[config.mk]
export PLATFORM = ihp-sg13g2
export DESIGN_NAME = frame_output_flat
export DESIGN_NICKNAME = d
export VERILOG_FILES = /design/src/rtl/frame_output_if.sv /design/src/rtl/frame_output.sv /design/src/flat_wrapper.sv
export SDC_FILE = /design/constraint.sdc
export NUM_CORES = 1
export LEC_CHECK = 0
export ABC_AREA = 1
export BUFFER_PORTS_ARGS = -buffer_cell sg13g2_buf_2
export CAP_MARGIN = 30
export CORE_ASPECT_RATIO = 1.5
export CORE_UTILIZATION = 56
export DETAILED_ROUTE_END_ITERATION = 6
export PLACE_DENSITY = 0.87
export SLEW_MARGIN = 10
export SYNTH_ARGS = -nofsm -noshare
export SYNTH_HDL_FRONTEND = slang
export SYNTH_SLANG_ARGS = --single-unit
[constraint.sdc]
create_clock -name clk -period 2.6 [get_ports clk]
set_clock_uncertainty 0.05 [all_clocks]
set_input_delay 0.52 -clock clk [delete_from_list [all_inputs] [get_ports clk]]
set_output_delay 0.52 -clock clk [all_outputs]
set_load 0.01 [all_outputs]
[src/rtl/frame_output_if.sv]
// SRAM mux port and downstream byte-sink handshake for frame_output.
// frame_output drives the master modport; the SRAM mux and byte sink sit on the slave side.
interface frame_output_if;
  localparam int unsigned ADDR_W = 16;
  localparam int unsigned DATA_W = 16;
  localparam int unsigned BYTE_W = 8;

  logic              sram_start;
  logic              sram_rw;
  logic [ADDR_W-1:0] sram_addr;
  logic [DATA_W-1:0] sram_rdata;
  logic              sram_ready;
  logic [BYTE_W-1:0] out_data;
  logic              out_valid;
  logic              out_ready;

  modport master (
    output sram_start, sram_rw, sram_addr, out_data, out_valid,
    input  sram_rdata, sram_ready, out_ready
  );

  modport slave (
    input  sram_start, sram_rw, sram_addr, out_data, out_valid,
    output sram_rdata, sram_ready, out_ready
  );
endinterface

[src/rtl/frame_output.sv]
// Reads a captured frame from SRAM (START_ADDR..stop_addr) and streams it high byte first.
// Optional FRAME_OUTPUT_EOI_STOP_EN: also end the readout after an accepted FF D9 byte pair.
module frame_output #(
  parameter logic [15:0] START_ADDR = 16'h0000,
  parameter int unsigned TIMEOUT    = 255
) (
  input  logic          clk,
  input  logic          reset,
  input  logic          frame_end,
  input  logic [15:0]   stop_addr,
  frame_output_if.master bus,
  output logic          busy,
  output logic          frame_done,
  output logic          error
);
  localparam int unsigned ADDR_W = 16;
  localparam int unsigned BYTE_W = 8;
  localparam int unsigned CNT_W  = 8;
  localparam logic [CNT_W-1:0] TMO_MAX = CNT_W'(TIMEOUT);

  typedef enum logic [2:0] {
    IDLE    = 3'd0,
    REQ     = 3'd1,
    WAIT_LO = 3'd2,
    WAIT_HI = 3'd3,
    SEND_HI = 3'd4,
    SEND_LO = 3'd5,
    DONE    = 3'd6
  } state_t;

  state_t              state_q, state_d;
  logic [ADDR_W-1:0]   addr_q, addr_d;
  logic [ADDR_W-1:0]   last_q, last_d;
  logic [BYTE_W-1:0]   lo_q, lo_d;
  logic [CNT_W-1:0]    cnt_q, cnt_d;
  logic                fe_q, fe_q2;
  logic                start_q, start_d;
  logic [BYTE_W-1:0]   odata_q, odata_d;
  logic                ovalid_q, ovalid_d;
  logic                busy_q, busy_d;
  logic                done_q, done_d;
  logic                err_q, err_d;
  logic                fe_rise;
  logic                wait_tmo;
  logic                eoi_hit;

  assign fe_rise  = fe_q && !fe_q2;
  assign wait_tmo = (cnt_q == TMO_MAX);

`ifdef FRAME_OUTPUT_EOI_STOP_EN
  logic prev_ff_q, prev_ff_d;
  // The byte on the bus is D9 and the previously accepted byte was FF.
  assign eoi_hit = prev_ff_q && (odata_q == 8'hD9);
`else
  assign eoi_hit = 1'b0;
`endif

  // State register.
  always_ff @(posedge clk) begin
    if (!reset) begin
      state_q <= IDLE;
    end else begin
      state_q <= state_d;
    end
  end

  // Datapath and registered outputs. Edge-detect flops reset high so a
  // frame_end level already present at reset release is not a start.
  always_ff @(posedge clk) begin
    if (!reset) begin
      addr_q   <= START_ADDR;
      last_q   <= START_ADDR;
      lo_q     <= '0;
      cnt_q    <= '0;
      fe_q     <= 1'b1;
      fe_q2    <= 1'b1;
      start_q  <= 1'b0;
      odata_q  <= '0;
      ovalid_q <= 1'b0;
      busy_q   <= 1'b0;
      done_q   <= 1'b0;
      err_q    <= 1'b0;
    end else begin
      addr_q   <= addr_d;
      last_q   <= last_d;
      lo_q     <= lo_d;
      cnt_q    <= cnt_d;
      fe_q     <= frame_end;
      fe_q2    <= fe_q;
      start_q  <= start_d;
      odata_q  <= odata_d;
      ovalid_q <= ovalid_d;
      busy_q   <= busy_d;
      done_q   <= done_d;
      err_q    <= err_d;
    end
  end

`ifdef FRAME_OUTPUT_EOI_STOP_EN
  always_ff @(posedge clk) begin
    if (!reset) begin
      prev_ff_q <= 1'b0;
    end else begin
      prev_ff_q <= prev_ff_d;
    end
  end
`endif

  // Next state and next values of every registered output.
  always_comb begin
    state_d  = state_q;
    addr_d   = addr_q;
    last_d   = last_q;
    lo_d     = lo_q;
    cnt_d    = cnt_q;
    start_d  = 1'b0;
    odata_d  = odata_q;
    ovalid_d = 1'b0;
    done_d   = 1'b0;
    err_d    = err_q;
`ifdef FRAME_OUTPUT_EOI_STOP_EN
    prev_ff_d = prev_ff_q;
`endif

    unique case (state_q)
      IDLE: begin
        if (fe_rise) begin
          last_d  = stop_addr;
          addr_d  = START_ADDR;
          err_d   = 1'b0;
          cnt_d   = '0;
          state_d = REQ;
`ifdef FRAME_OUTPUT_EOI_STOP_EN
          prev_ff_d = 1'b0;
`endif
        end
      end

      REQ: begin
        cnt_d = cnt_q + CNT_W'(1);
        if (bus.sram_ready) begin
          start_d = 1'b1;
          cnt_d   = '0;
          state_d = WAIT_LO;
        end else if (wait_tmo) begin
          err_d   = 1'b1;
          done_d  = 1'b1;
          state_d = IDLE;
        end
      end

      WAIT_LO: begin
        cnt_d = cnt_q + CNT_W'(1);
        if (!bus.sram_ready) begin
          cnt_d   = '0;
          state_d = WAIT_HI;
        end else if (wait_tmo) begin
          err_d   = 1'b1;
          done_d  = 1'b1;
          state_d = IDLE;
        end
      end

      // High byte goes straight to the output register; only the low byte is kept.
      WAIT_HI: begin
        cnt_d = cnt_q + CNT_W'(1);
        if (bus.sram_ready) begin
          lo_d     = bus.sram_rdata[7:0];
          odata_d  = bus.sram_rdata[15:8];
          ovalid_d = 1'b1;
          cnt_d    = '0;
          state_d  = SEND_HI;
        end else if (wait_tmo) begin
          err_d   = 1'b1;
          done_d  = 1'b1;
          state_d = IDLE;
        end
      end

      SEND_HI: begin
        ovalid_d = 1'b1;
        if (bus.out_ready) begin
`ifdef FRAME_OUTPUT_EOI_STOP_EN
          prev_ff_d = (odata_q == 8'hFF);
`endif
          if (eoi_hit) begin
            ovalid_d = 1'b0;
            done_d   = 1'b1;
            state_d  = DONE;
          end else begin
            odata_d = lo_q;
            state_d = SEND_LO;
          end
        end
      end

      SEND_LO: begin
        ovalid_d = 1'b1;
        if (bus.out_ready) begin
          ovalid_d = 1'b0;
`ifdef FRAME_OUTPUT_EOI_STOP_EN
          prev_ff_d = (odata_q == 8'hFF);
`endif
          if (eoi_hit || (addr_q == last_q)) begin
            done_d  = 1'b1;
            state_d = DONE;
          end else begin
            addr_d  = addr_q + ADDR_W'(1);
            cnt_d   = '0;
            state_d = REQ;
          end
        end
      end

      DONE: begin
        state_d = IDLE;
      end

      default: begin
        state_d = IDLE;
      end
    endcase

    busy_d = (state_d != IDLE);
  end

  assign bus.sram_start = start_q;
  assign bus.sram_rw    = 1'b0;
  assign bus.sram_addr  = addr_q;
  assign bus.out_data   = odata_q;
  assign bus.out_valid  = ovalid_q;
  assign busy           = busy_q;
  assign frame_done     = done_q;
  assign error          = err_q;

endmodule

[src/flat_wrapper.sv]
// flat-port wrapper written by rule: the top's interface ports become plain ports
module frame_output_flat 
#(
  parameter logic [15:0] START_ADDR = 16'h0000,
  parameter int unsigned TIMEOUT    = 255
)
  (clk, reset, frame_end, stop_addr, busy, frame_done, error, bus_sram_start, bus_sram_rw, bus_sram_addr, bus_out_data, bus_out_valid, bus_sram_rdata, bus_sram_ready, bus_out_ready);
  frame_output_if bus_i ();
  input  logic clk;
  input  logic reset;
  input  logic frame_end;
  input  logic [15:0] stop_addr;
  output logic busy;
  output logic frame_done;
  output logic error;
  output wire logic [$bits(bus_i.sram_start)-1:0] bus_sram_start;
  output wire logic [$bits(bus_i.sram_rw)-1:0] bus_sram_rw;
  output wire logic [$bits(bus_i.sram_addr)-1:0] bus_sram_addr;
  output wire logic [$bits(bus_i.out_data)-1:0] bus_out_data;
  output wire logic [$bits(bus_i.out_valid)-1:0] bus_out_valid;
  input wire logic [$bits(bus_i.sram_rdata)-1:0] bus_sram_rdata;
  input wire logic [$bits(bus_i.sram_ready)-1:0] bus_sram_ready;
  input wire logic [$bits(bus_i.out_ready)-1:0] bus_out_ready;
  assign bus_sram_start = bus_i.sram_start;
  assign bus_sram_rw = bus_i.sram_rw;
  assign bus_sram_addr = bus_i.sram_addr;
  assign bus_out_data = bus_i.out_data;
  assign bus_out_valid = bus_i.out_valid;
  assign bus_i.sram_rdata = bus_sram_rdata;
  assign bus_i.sram_ready = bus_sram_ready;
  assign bus_i.out_ready = bus_out_ready;
  frame_output #(.START_ADDR(START_ADDR), .TIMEOUT(TIMEOUT)) u_core (.clk(clk), .reset(reset), .frame_end(frame_end), .stop_addr(stop_addr), .bus(bus_i), .busy(busy), .frame_done(frame_done), .error(error));
endmodule
Word-level counts from Yosys, hierarchy flattened
Index checks and enable logic that the tools add are counted.
{"block": "classes", "add_sub_neg": 2, "magnitude_cmp": 0, "bitwise": 0, "multipliers": 0, "n_reduce_logical": 16, "n_shift": 0, "n_eq_ne": 14, "div": 0, "n_mux": 36}
{"op": "two-way mux 8 bit", "n": 7}
{"op": "two-way mux 16 bit", "n": 3}
{"op": "case mux 16 bit (2 select lines)", "n": 1}
{"op": "case mux 8 bit (4 select lines)", "n": 1}
{"op": "two-way mux 3 bit", "n": 8}
{"op": "case mux 3 bit (6 select lines)", "n": 1}
{"op": "adder 16 x 1 -> 16 bit (second input constant)", "n": 1}
{"op": "equality test 16 bit", "n": 1}
{"op": "case mux 8 bit (2 select lines)", "n": 1}
{"op": "!= test 2 bit (second input constant)", "n": 6}
{"op": "AND reduction 4 bit", "n": 3}
{"op": "two-way mux 1 bit", "n": 11}
{"op": "case mux 1 bit (3 select lines)", "n": 3}
{"op": "adder 8 x 1 -> 8 bit (second input constant)", "n": 1}
{"op": "equality test 8 bit (second input constant)", "n": 1}
{"op": "equality test 3 x 2 -> 1 bit (second input constant)", "n": 2}
{"op": "equality test 3 bit (second input constant)", "n": 2}
{"op": "AND reduction 2 bit", "n": 3}
{"op": "nonzero test 3 bit", "n": 2}
{"op": "nonzero test 2 bit", "n": 2}
{"op": "nonzero test 4 bit", "n": 1}
{"op": "equality test 3 x 1 -> 1 bit (second input constant)", "n": 1}
{"op": "logical NOT 3 bit", "n": 1}
{"op": "AND reduction 3 bit", "n": 1}
{"op": "4 further kinds", "n": 4}
{"block": "word_totals", "romBits": 0, "ram_bits": 0, "in_bits": 37, "register_bits": 66, "mem_count": 0, "latch_bits": 0}

Longest topological paths before layout
Gate-level depths: netlist of the first run.
{"block": "logic_depth", "ltp_word": 5, "ltp_mapped": 13, "mapped_depth_nobuf": 12}

Least setup slack after synthesis of the first run
No wires, ideal clock.
{"block": "synth_path", "path_kind": "input port to flip-flop", "start": "input bus_sram_ready", "end": "register u_core.odata_q[5], in the netlist u_core.bus.out_data[5]", "setup_time_ns": 0.124, "arrival_time_ns": 1.240, "n_path_buf": 1, "required_time_ns": 2.426, "cell_stages": 7, "path_slack_ns": 1.186, "cell_sequence": "nand2_1 inv_1 nand2_1 nand2_1 buf_1 o21ai_1 a21oi_1"}
{"block": "synth_via", "elab_chain_len": 2}
{"element": "from (decl)", "line": "flat_wrapper.sv:22", "text": "input wire logic [$bits(bus_i.sram_ready)-1:0] bus_sram_ready;"}
{"element": "!= test 2 bit (no source line)"}
{"element": "AND reduction 3 bit (no source line)"}
{"element": "to (signal assigned)", "line": "frame_output.sv:91", "text": "odata_q <= odata_d;"}
{"element": "to (decl)", "line": "frame_output.sv:38", "text": "logic [BYTE_W-1:0] odata_q, odata_d;"}
No other way between the ends.
A chain may end at the register's enable or synchronous reset.

Final worst setup path of the first run
{"block": "layout_path", "start": "register u_core.addr_q[3], in the netlist u_core.bus.sram_addr[3]", "end": "register u_core.addr_q[3], in the netlist u_core.bus.sram_addr[3]"}
{"block": "layout_via", "elab_chain_len": 4, "elab_cells_between_ends": 7, "classes_between": "add/sub: 1; eq/ne: 2; mux: 3; reduce/logical: 1"}
{"element": "from (decl)", "line": "frame_output.sv:32", "text": "logic [ADDR_W-1:0] addr_q, addr_d;"}
{"element": "from (signal assigned)", "line": "frame_output.sv:84", "text": "addr_q <= addr_d;"}
{"element": "adder 16 x 1 -> 16 bit", "line": "frame_output.sv:208", "text": "addr_d = addr_q + ADDR_W'(1);"}
{"element": "two-way mux 16 bit", "line": "frame_output.sv:204", "text": "if (eoi_hit || (addr_q == last_q)) begin"}
{"element": "two-way mux 16 bit", "line": "frame_output.sv:199", "text": "if (bus.out_ready) begin"}
{"element": "case mux 16 bit (2 select lines)", "line": "frame_output.sv:125", "text": "unique case (state_q)"}
Several ways; a longest one is shown, not always the timed one. The select of a mux whose other input is x is not followed.

==> out/summary.txt, run 1 <==
Area growth syn-to-layout -> 26.01%
Hold Path Stages -> 2
Final TNS setup -> 0 ns
Net Sw Frac -> 0.1624
Warnings, synthesis -> 1
Die Ht -> 161.6 µm
Max-fanout violation count -> 1
Port buffer count -> 65
Tmin final -> 1.773 ns
Clock sinks -> 66
Global-route congestion overflow total -> 0
Clock Power Share -> 0.339
Cell area after synthesis -> 5986 µm²
Endpoint class of the critical path -> register
CTS tree -> done
Worst-Margin Slew -> 0.3430 ns
CP arrival -> 1.91 ns
Final worst-path cycle share -> 0.6819
Crit-path slowest cell -> dfrbpq_1
Commonest non-fill, non-tap cells in the layout -> inv_1, dfrbpq_1, tiehi, buf_2, a21oi_1
H-tree levels -> 4
Clock-pin slew on the worst setup and hold paths -> 0.03 ns
DR iter-0 viols -> 178
Hold path startpoint -> u_core.fe_q$_SDFF_PN1_
DR vias/cell -> 5.171
Comb pwr share -> 0.048
Drt first pass iters -> 4
I/O Pins -> 67
Slew HR -> 0.8632
# hold bufs at CTS -> 0
Fillers -> 510
Pre-CTS WS -> 0.8502 ns
Final antenna-violating net count -> 0
Worst R2R End -> u_core.bus.sram_addr[3]$_SDFFE_PN0P_
Via count -> 2875
First-pass GRT wire length -> 18.10 mm
CTS root buf -> buf_4
Int Power -> 0.001911 W
Critical Path Max Stage Delay -> 0.25 ns
Largest net degree at the start of global routing -> 17
Fmax -> 0.5640 GHz
Worst Hold Class -> reg -> reg
Initial antenna violation count -> 0
Post-synthesis cell type count -> 26
Peak supply drop -> 2.664 mV
Starting Density -> 0.5713
Xor/xnor share of the synthesized area -> 0.03880
Max-slew violation count -> 0
Unrepaired setup endpoints after global routing -> false
Critical-path cell list -> xnor2_1 -> nand2_1 -> nor3_1 -> nand2_1 -> nor2_1 -> nand2_1 -> nand3_1 -> inv_4 -> nand2_2 -> buf_1 -> nor2b_2 -> and2_1 -> nor3_1
CP dominant cell by count -> nand2_1
Final WS setup -> 0.8271 ns
Avg Cell Area, Syn -> 15.39 µm²
GRT Total Usage -> 0.08457
CTS resizes -> 0
FF-to-FF setup slack -> 0.83 ns
Outcome -> complete, but fails checks
Placed cell area -> 7074 µm²
Failing checks -> max-fanout violations
Proportion of synthesized area in mux cells -> 0
Gpl congestion -> 0.5326
Simple-Gate Fraction of Synth Area -> 0.1958
Diode count -> 0
Final WL -> 11.30 mm
Vias in the first global route -> 2849
Setup violations, final -> 0
Post-route cell area -> 7542 µm²
Share of cells above drive strength 1 -> 0.1745
Worst r2r src -> u_core.bus.sram_addr[3]$_SDFFE_PN0P_
Die width -> 119.4 µm
Seq cells post-synth -> 66
Pwr/cell area -> 302.6 nW/µm²
Leakage -> 221.1 nW
Core Util, Final -> 0.7198
Critical path fanouts, max -> 8
Num CTS Buffers -> 17
NetSw -> 0.0003708 W
Worst EP required -> 2.74 ns
Final nets -> 581
Setup Buffers After CTS -> 0
Tap Cells -> 0
Residual DRC -> 0
Hold_ws -> 0.2332 ns
Skew-Pair Late Insertion Delay -> 0.32 ns
Clock buffer depth -> 2
Startpoint types -> register
Hold Crit Endpoint -> u_core.fe_q2$_SDFF_PN1_
Die area -> 19300 µm²
Final Hold Viols -> 0
DP HPWL -> 9.194 mm
Max-cap violations -> 0
CORE AREA -> 10480 µm²
Sequential share of power -> 0.614
Post-synthesis compound-gate area fraction -> 0.1503
Routed length per instance -> 20.32 µm
CP Class -> reg -> reg
Cells after Synth -> 389
Largest family of logic cells by synthesized area -> simple AND/OR/NAND/NOR gates
Sequential-to-total area share from yosys stat -> 0.5402
Row count -> 33
R2R cell count -> 13
==> stage by stage <==
stage	instances	power, W
after floorplan	454	0.001482
after global placement	525	0.001517
after detailed placement	525	0.001521
after CTS	556	0.002294
after global routing	556	0.002358
final	556	0.002282
==> sequential cells by signal, indices dropped and copies added, names as in the netlist, 3 cells and up <==
| register | flops |
|---|---|
| u_core.bus.sram_addr | 16 |
| u_core.last_q | 16 |
| u_core.bus.out_data | 8 |
| u_core.cnt_q | 8 |
| u_core.lo_q | 8 |
| u_core.state_q | 3 |
==> synthesized netlist by cell type <==
master | instances | area [µm²]
nor2b_1 | 3 | 27.22
nor4_1 | 1 | 10.89
nand2_1 | 33 | 239.5
tielo | 1 | 7.258
dfrbpq_1 | 66 | 3233
inv_4 | 1 | 10.89
xor2_1 | 8 | 116.1
o21ai_1 | 36 | 326.6
buf_1 | 14 | 101.6
nor2_1 | 40 | 290.3
nor3_2 | 3 | 48.99
nor3_1 | 27 | 244.9
nor2b_2 | 6 | 76.20
nand4_1 | 4 | 43.55
inv_1 | 52 | 283.0
and3_1 | 1 | 12.70
xnor2_1 | 8 | 116.1
nand2_2 | 3 | 32.66
inv_2 | 2 | 14.52
buf_8 | 1 | 23.59
a21oi_1 | 60 | 544.3
nand2b_1 | 3 | 27.22
tiehi | 1 | 7.258
nand3_1 | 10 | 90.72
a221oi_1 | 2 | 29.03
and2_1 | 3 | 27.22
==> logic make-up after synthesis <==
group,Yosys count
compound gates,98
xor+xnor,16
buf+inv,70
flops,66
other cells,2
simple gates,137
==> final cells by class <==
cell class / count / area, µm² / share of cell area
tie: 67 / 486.3 / 0.06447
timing repair buffer: 86 / 742.1 / 0.09839
clock inverter: 14 / 76.20 / 0.01010
clock buffer: 17 / 391.9 / 0.05196
sequential: 66 / 3233 / 0.4287
inverter: 55 / 308.4 / 0.04089
multi-input combinational: 251 / 2304 / 0.3055
==> routing by layer <==
layer   routed length, µm  GRT usage  share of wire
Metal2               6781     0.2417           0.60
Metal3               4085     0.1109           0.36
Metal4                433  0.0007250          0.038
Metal5                  0          0              0
==> worst max-delay path, delay by kind of cell (launching register included) <==
family / cells / cell delay [ns]
simple gates: 10 / 0.97
flops: 1 / 0.25
buf+inv: 2 / 0.25
xor+xnor: 1 / 0.13
==> how the worst max path moves through the flow <==
stage	start	end	slack, ns	cells past startpoint
after floorplan	bus_sram_ready	u_core.bus.out_data[5]$_SDFFE_PN0P_	1.19	7
after global placement	bus_out_ready	u_core.bus.sram_addr[13]$_SDFFE_PN0P_	0.99	10
after detailed placement	u_core.bus.sram_addr[3]$_SDFFE_PN0P_	u_core.bus.sram_addr[3]$_SDFFE_PN0P_	0.85	13
after CTS	u_core.bus.sram_addr[3]$_SDFFE_PN0P_	u_core.bus.sram_addr[3]$_SDFFE_PN0P_	0.84	13
after global routing	u_core.bus.sram_addr[3]$_SDFFE_PN0P_	u_core.bus.sram_addr[3]$_SDFFE_PN0P_	0.69	13
final	u_core.bus.sram_addr[3]$_SDFFE_PN0P_	u_core.bus.sram_addr[3]$_SDFFE_PN0P_	0.83	13
==> power groups by stage <==
stage / Combinational (W) / Sequential [W] / Clock (W)
floorplan: 0.0000697 / 0.00141 / 0
global placement: 0.000103 / 0.00141 / 0
detailed placement: 0.000106 / 0.00141 / 0
CTS: 0.000106 / 0.00140 / 0.000787
global route: 0.000122 / 0.00140 / 0.000835
finish: 0.000109 / 0.00140 / 0.000773
No activity file was read; power rests on OpenSTA's default activity.
==> run 2: changes to the inputs <==
CORE_UTILIZATION = 50   (was 56)
PLACE_DENSITY = 0.82   (was 0.87)
clock period = 1.62 ns   (was 2.6 ns; I/O delays follow)
==> out/summary.txt, run 2 (same netlist as run 1, synthesis figures left out) <==
Outcome -> complete, but fails checks
Failing checks -> max-fanout violations
Commonest non-fill, non-tap cells in the layout -> buf_2, inv_1, tiehi, a21oi_1, dfrbpq_1
Diode count -> 0
GRT busiest layer -> Metal2
Worst EP required -> 1.78 ns
Core Util, Final -> 0.6642
Leakage -> 288.6 nW
H-tree levels -> 4
Residual DRC -> 0
WL Metal2 -> 7.357 mm
Skew-Pair Late Insertion Delay -> 0.33 ns
Metal4 Use GR -> 0.0006760
Gpl congestion -> 0.5196
Routed length per instance -> 21.39 µm
Tap Cells -> 0
Worst Hold Class -> in -> reg
Clock buffer depth -> 2
Startpoint types -> register
Largest net degree at the start of global routing -> 17
Drt first pass iters -> 5
Worst-Margin Slew -> 0.2652 ns
Final WL -> 12.49 mm
Max-cap violations -> 0
Overall power -> 0.003692 W
Final TNS setup -> 0 ns
Row count -> 35
Routed wire length on Metal3 -> 4.216 mm
Final Hold Viols -> 0
DR vias/cell -> 5.281
Clock sinks -> 66
Num CTS Buffers -> 17
Unrepaired setup endpoints after global routing -> true
GR Util Metal2 -> 0.2413
Final worst-path cycle share -> 0.9801
Placed cell area -> 7112 µm²
Worst r2r src -> u_core.bus.sram_addr[1]$_SDFFE_PN0P_
# hold bufs at CTS -> 0
Placed Instances -> 530
CTS root buf -> buf_4
Hold path startpoint -> frame_end
Post-route cell area -> 7804 µm²
Area growth syn-to-layout -> 30.37%
Die area -> 21010 µm²
Port buffer count -> 65
Tmin final -> 1.588 ns
Slew HR -> 0.8942
CORE AREA -> 11750 µm²
DP HPWL -> 9.495 mm
Peak supply drop -> 3.978 mV
DR iter-0 viols -> 240
Final antenna-violating net count -> 0
CTS tree -> done
Metal3 Use GR -> 0.09822
Via count -> 3084
Vias in the first global route -> 2947
First-pass GRT wire length -> 18.59 mm
Die width -> 124.3 µm
CP arrival -> 1.75 ns
Pwr/cell area -> 473.1 nW/µm²
Final nets -> 609
Max-slew violation count -> 0
Detailed-routed wire length on Metal4 -> 895 µm
Fmax -> 0.6298 GHz
Initial antenna violation count -> 0
Global-route congestion overflow total -> 0
Most common cell after layout, fill and taps aside -> buf_2
Layout Cells excl Fill -> 584
Die Ht -> 169.0 µm
I/O Pins -> 67
GRT Total Usage -> 0.08016
Setup violations, final -> 0
Critical Path Start -> u_core.bus.sram_addr[1]$_SDFFE_PN0P_
Endpoint class of the critical path -> register
CP Class -> reg -> reg
Starting Density -> 0.5095
Critical path fanouts, max -> 3
Share of cells above drive strength 1 -> 0.1986
Max-fanout violation count -> 1
Clock-pin slew on the worst setup and hold paths -> 0.03 ns
==> run 2: area by class of cell <==
| class | instances | area (µm²) |
|---|---|---|
| fill | 590 | 3945 |
| sequential | 66 | 3248 |
| multi-input combinational | 251 | 2341 |
| timing repair buffer | 114 | 952.6 |
| tie | 67 | 486.3 |
| clock buffer | 17 | 391.9 |
| inverter | 55 | 308.4 |
| clock inverter | 14 | 76.20 |
==> run 2: per-stage QoR <==
step	hold slack, ns	setup WS, ns
6_report	0.1079	0.03218
5_1_grt	0.08105	-0.07022
4_1_cts	0.09879	0.03812
3_5_place_dp	0.2301	-0.06564
3_3_place_gp	0.2274	0.05430
2_1_floorplan	0.2106	0.2708
==> run 2: path summary, 6_finish.rpt <==
kind	end	slack [ns]	cells after the start
worst max-delay path	u_core.bus.sram_addr[15]$_SDFFE_PN0P_	0.03	12
worst min-delay path	u_core.fe_q$_SDFF_PN1_	0.11	2
worst max register to register	u_core.bus.sram_addr[15]$_SDFFE_PN0P_	0.03	12
worst min register to register	u_core.cnt_q[7]$_SDFFE_PN0P_	0.24	2
==> run 2: power by group <==
| part | switching (W) | total (W) | internal, W |
|---|---|---|---|
| Sequential | 0.0000120 | 0.00225 | 0.00224 |
| Combinational | 0.000121 | 0.000195 | 0.0000747 |
| Clock | 0.000479 | 0.00125 | 0.000769 |
==> run 2: worst max-delay path, stage by stage, from the launching register on <==
cell and delay [ns]:
dfrbpq_2 0.21, nand2_2 0.07, nor3_2 0.11, nand4_1 0.20, nor3_2 0.15, nand4_1 0.11, buf_2 0.12, nor3_2 0.12
buf_1 0.10, nand3_1 0.08, nand2_1 0.04, nand2_1 0.05, nor2b_1 0.05
==> run 2: repair_timing <==
| action | 4_1_cts | 5_1_grt |
|---|---|---|
| endpoints found under the setup margin | 18 | 23 |
| gates cloned | 0 | 0 |
| setup buffers | 1 | 22 |
| pin swaps | 1 | 12 |
| resized for setup | 3 | 13 |
==> run 2: routing by layer <==
| layer | up-vias | part of all wire |
|---|---|---|
| Metal1 | 1635 | - |
| Metal2 | 1325 | 0.59 |
| Metal3 | 122 | 0.34 |
| Metal4 | 2 | 0.072 |
| Metal5 | - | 0.0016 |
==> run 3: changes to the inputs <==
ABC_AREA = default   (was 1)
CORE_UTILIZATION = 51   (was 50)
PLACE_DENSITY = 0.83   (was 0.82)
==> out/summary.txt, run 3 <==
GRT Total Usage -> 0.08681
Critical path fanouts, max -> 5
Seq cells post-synth -> 66
Critical-path cell list -> and4_1 -> and3_2 -> and4_2 -> nand4_1 -> nor3_2 -> mux2_1
Skew-Pair Late Insertion Delay -> 0.33 ns
Final TNS setup -> 0 ns
Starting Density -> 0.5310
CTS resizes -> 0
Core Util, Final -> 0.6692
Initial antenna violation count -> 0
Startpoint types -> register
Max-cap violations -> 0
Sequential-to-total area share from yosys stat -> 0.5047
CP arrival -> 1.69 ns
Clock Power Share -> 0.336
Final worst-path cycle share -> 0.9430
Global-route congestion overflow total -> 0
Residual DRC -> 0
Count leader, synth -> dfrbpq_1
Endpoint class of the critical path -> register
Pwr/cell area -> 458.9 nW/µm²
Commonest non-fill, non-tap cells in the layout -> buf_2, dfrbpq_1, tiehi, a21oi_1, nand2_1
Row count -> 35
Final nets -> 603
Peak supply drop -> 5.140 mV
Final Hold Viols -> 0
Final WL -> 12.90 mm
Avg Cell Area, Syn -> 16.18 µm²
Cell area after synthesis -> 6407 µm²
FF-to-FF setup slack -> 0.09 ns
Critical Path Max Stage Delay -> 0.23 ns
Clock-pin slew on the worst setup and hold paths -> 0.03 ns
Crit-path slowest cell -> and4_2
Max-fanout violation count -> 1
First-pass GRT wire length -> 20.75 mm
Tap Cells -> 0
Clock sinks -> 66
Failing checks -> max-fanout violations
Int Power -> 0.003088 W
Share of cells above drive strength 1 -> 0.1592
Final antenna-violating net count -> 0
Top post-synthesis cells by area -> dfrbpq_1, a21oi_1, o21ai_1, nand2_1, xor2_1
Prevailing post-synth register cell -> dfrbpq_1
Worst EP required -> 1.78 ns
DR vias/cell -> 5.668
Comb pwr share -> 0.057
Vias in the first global route -> 3286
Tmin final -> 1.528 ns
Sequential share of power -> 0.607
Post-synthesis cell type count -> 37
Layout Cells excl Fill -> 578
Setup Buffers After CTS -> 0
Num CTS Buffers -> 17
Gpl congestion -> 0.4996
DP HPWL -> 10.21 mm
Fmax -> 0.6546 GHz
Leakage -> 287.6 nW
Worst-Margin Slew -> 0.3326 ns
I/O Pins -> 67
Fillers -> 626
H-tree levels -> 4
DR iter-0 viols -> 174
# hold bufs at CTS -> 0
Synth top area share -> 0.5047
Die Ht -> 172.3 µm
Outcome -> complete, but fails checks
Placed Instances -> 547
Diode count -> 0
Setup violations, final -> 0
Unrepaired setup endpoints after global routing -> false
Final WS setup -> 0.09229 ns
Die width -> 126.5 µm
Pre-CTS WS -> 0.1386 ns
Largest net degree at the start of global routing -> 17
Via count -> 3276
Max-slew violation count -> 0
Worst Hold Class -> in -> reg
Area growth syn-to-layout -> 26.03%
Slew HR -> 0.8674
Port buffer count -> 65
Synth top cells by count -> dfrbpq_1, a21oi_1, nand2_1
Yosys top cell by area -> dfrbpq_1
CTS tree -> done
CORE AREA -> 12070 µm²
CTS root buf -> buf_4
NetSw -> 0.0006165 W
Clock buffer depth -> 2
Warnings, synthesis -> 1
Die area -> 21790 µm²
Routed length per instance -> 22.32 µm
Net Sw Frac -> 0.1664
CP Class -> reg -> reg
Cells after Synth -> 396
Most common cell after layout, fill and taps aside -> buf_2
Drt first pass iters -> 4
[run 3: through the flow]
step	hold slack, ns	instance area (µm²)	power [W]
after floorplan	0.2132	6878	0.002404
after global placement	0.2234	7606	0.002471
after detailed placement	0.2387	7606	0.002476
after CTS	0.09580	8074	0.003719
after global routing	0.08376	8074	0.003830
final	0.1069	8074	0.003705
[run 3: layout make-up]
cell class	count	area, µm²	area share
multi-input cells	298	2939	0.3640
tie cells	67	486.3	0.06022
clock buffers	17	391.9	0.04854
flip-flops and latches	66	3233	0.4004
repair buffers	106	892.7	0.1106
inverters	10	54.43	0.006742
clock inverters	14	76.20	0.009438
[run 3: final timing paths]
check,to,start,depth (start not counted)
worst max-delay path,u_core.bus.sram_addr[15]$_SDFFE_PN0P_,u_core.bus.sram_addr[3]$_SDFFE_PN0P_,6
worst min-delay path,u_core.fe_q$_SDFF_PN1_,frame_end,2
worst max register to register,u_core.bus.sram_addr[15]$_SDFFE_PN0P_,u_core.bus.sram_addr[3]$_SDFFE_PN0P_,6
worst min register to register,u_core.fe_q2$_SDFF_PN1_,u_core.fe_q$_SDFF_PN1_,1
[run 3: cell families after synthesis]
logic type / synth area share
buffers and inverters: 0.03427
and+or+nand+nor: 0.2390
muxes: 0.02549
xor gates and xnor gates: 0.04078
DFF: 0.5047
AOI/OAI and AO/OA: 0.1535
other: 0.002266
[run 3: metal layers]
metal   wire (µm)  global-route usage
Metal2       7715              0.2544
Metal3       4703              0.1094
Metal4        483            0.002192
Metal5          0                   0
[run 3: power groups by stage]
stage / clock network (W) / logic, W / registers [W]
final: 0.00124 / 0.000211 / 0.00225
after global routing: 0.00135 / 0.000234 / 0.00225
after CTS: 0.00126 / 0.000205 / 0.00225
after detailed placement: 0 / 0.000203 / 0.00227
after global placement: 0 / 0.000199 / 0.00227
after floorplan: 0 / 0.000137 / 0.00227
[run 3: worst max-delay path, delay by kind of cell, from the launching register on]
family           cells  cell delay, ns
DFF                  1            0.20
and+or+nand+nor      5            0.97
muxes                1            0.18
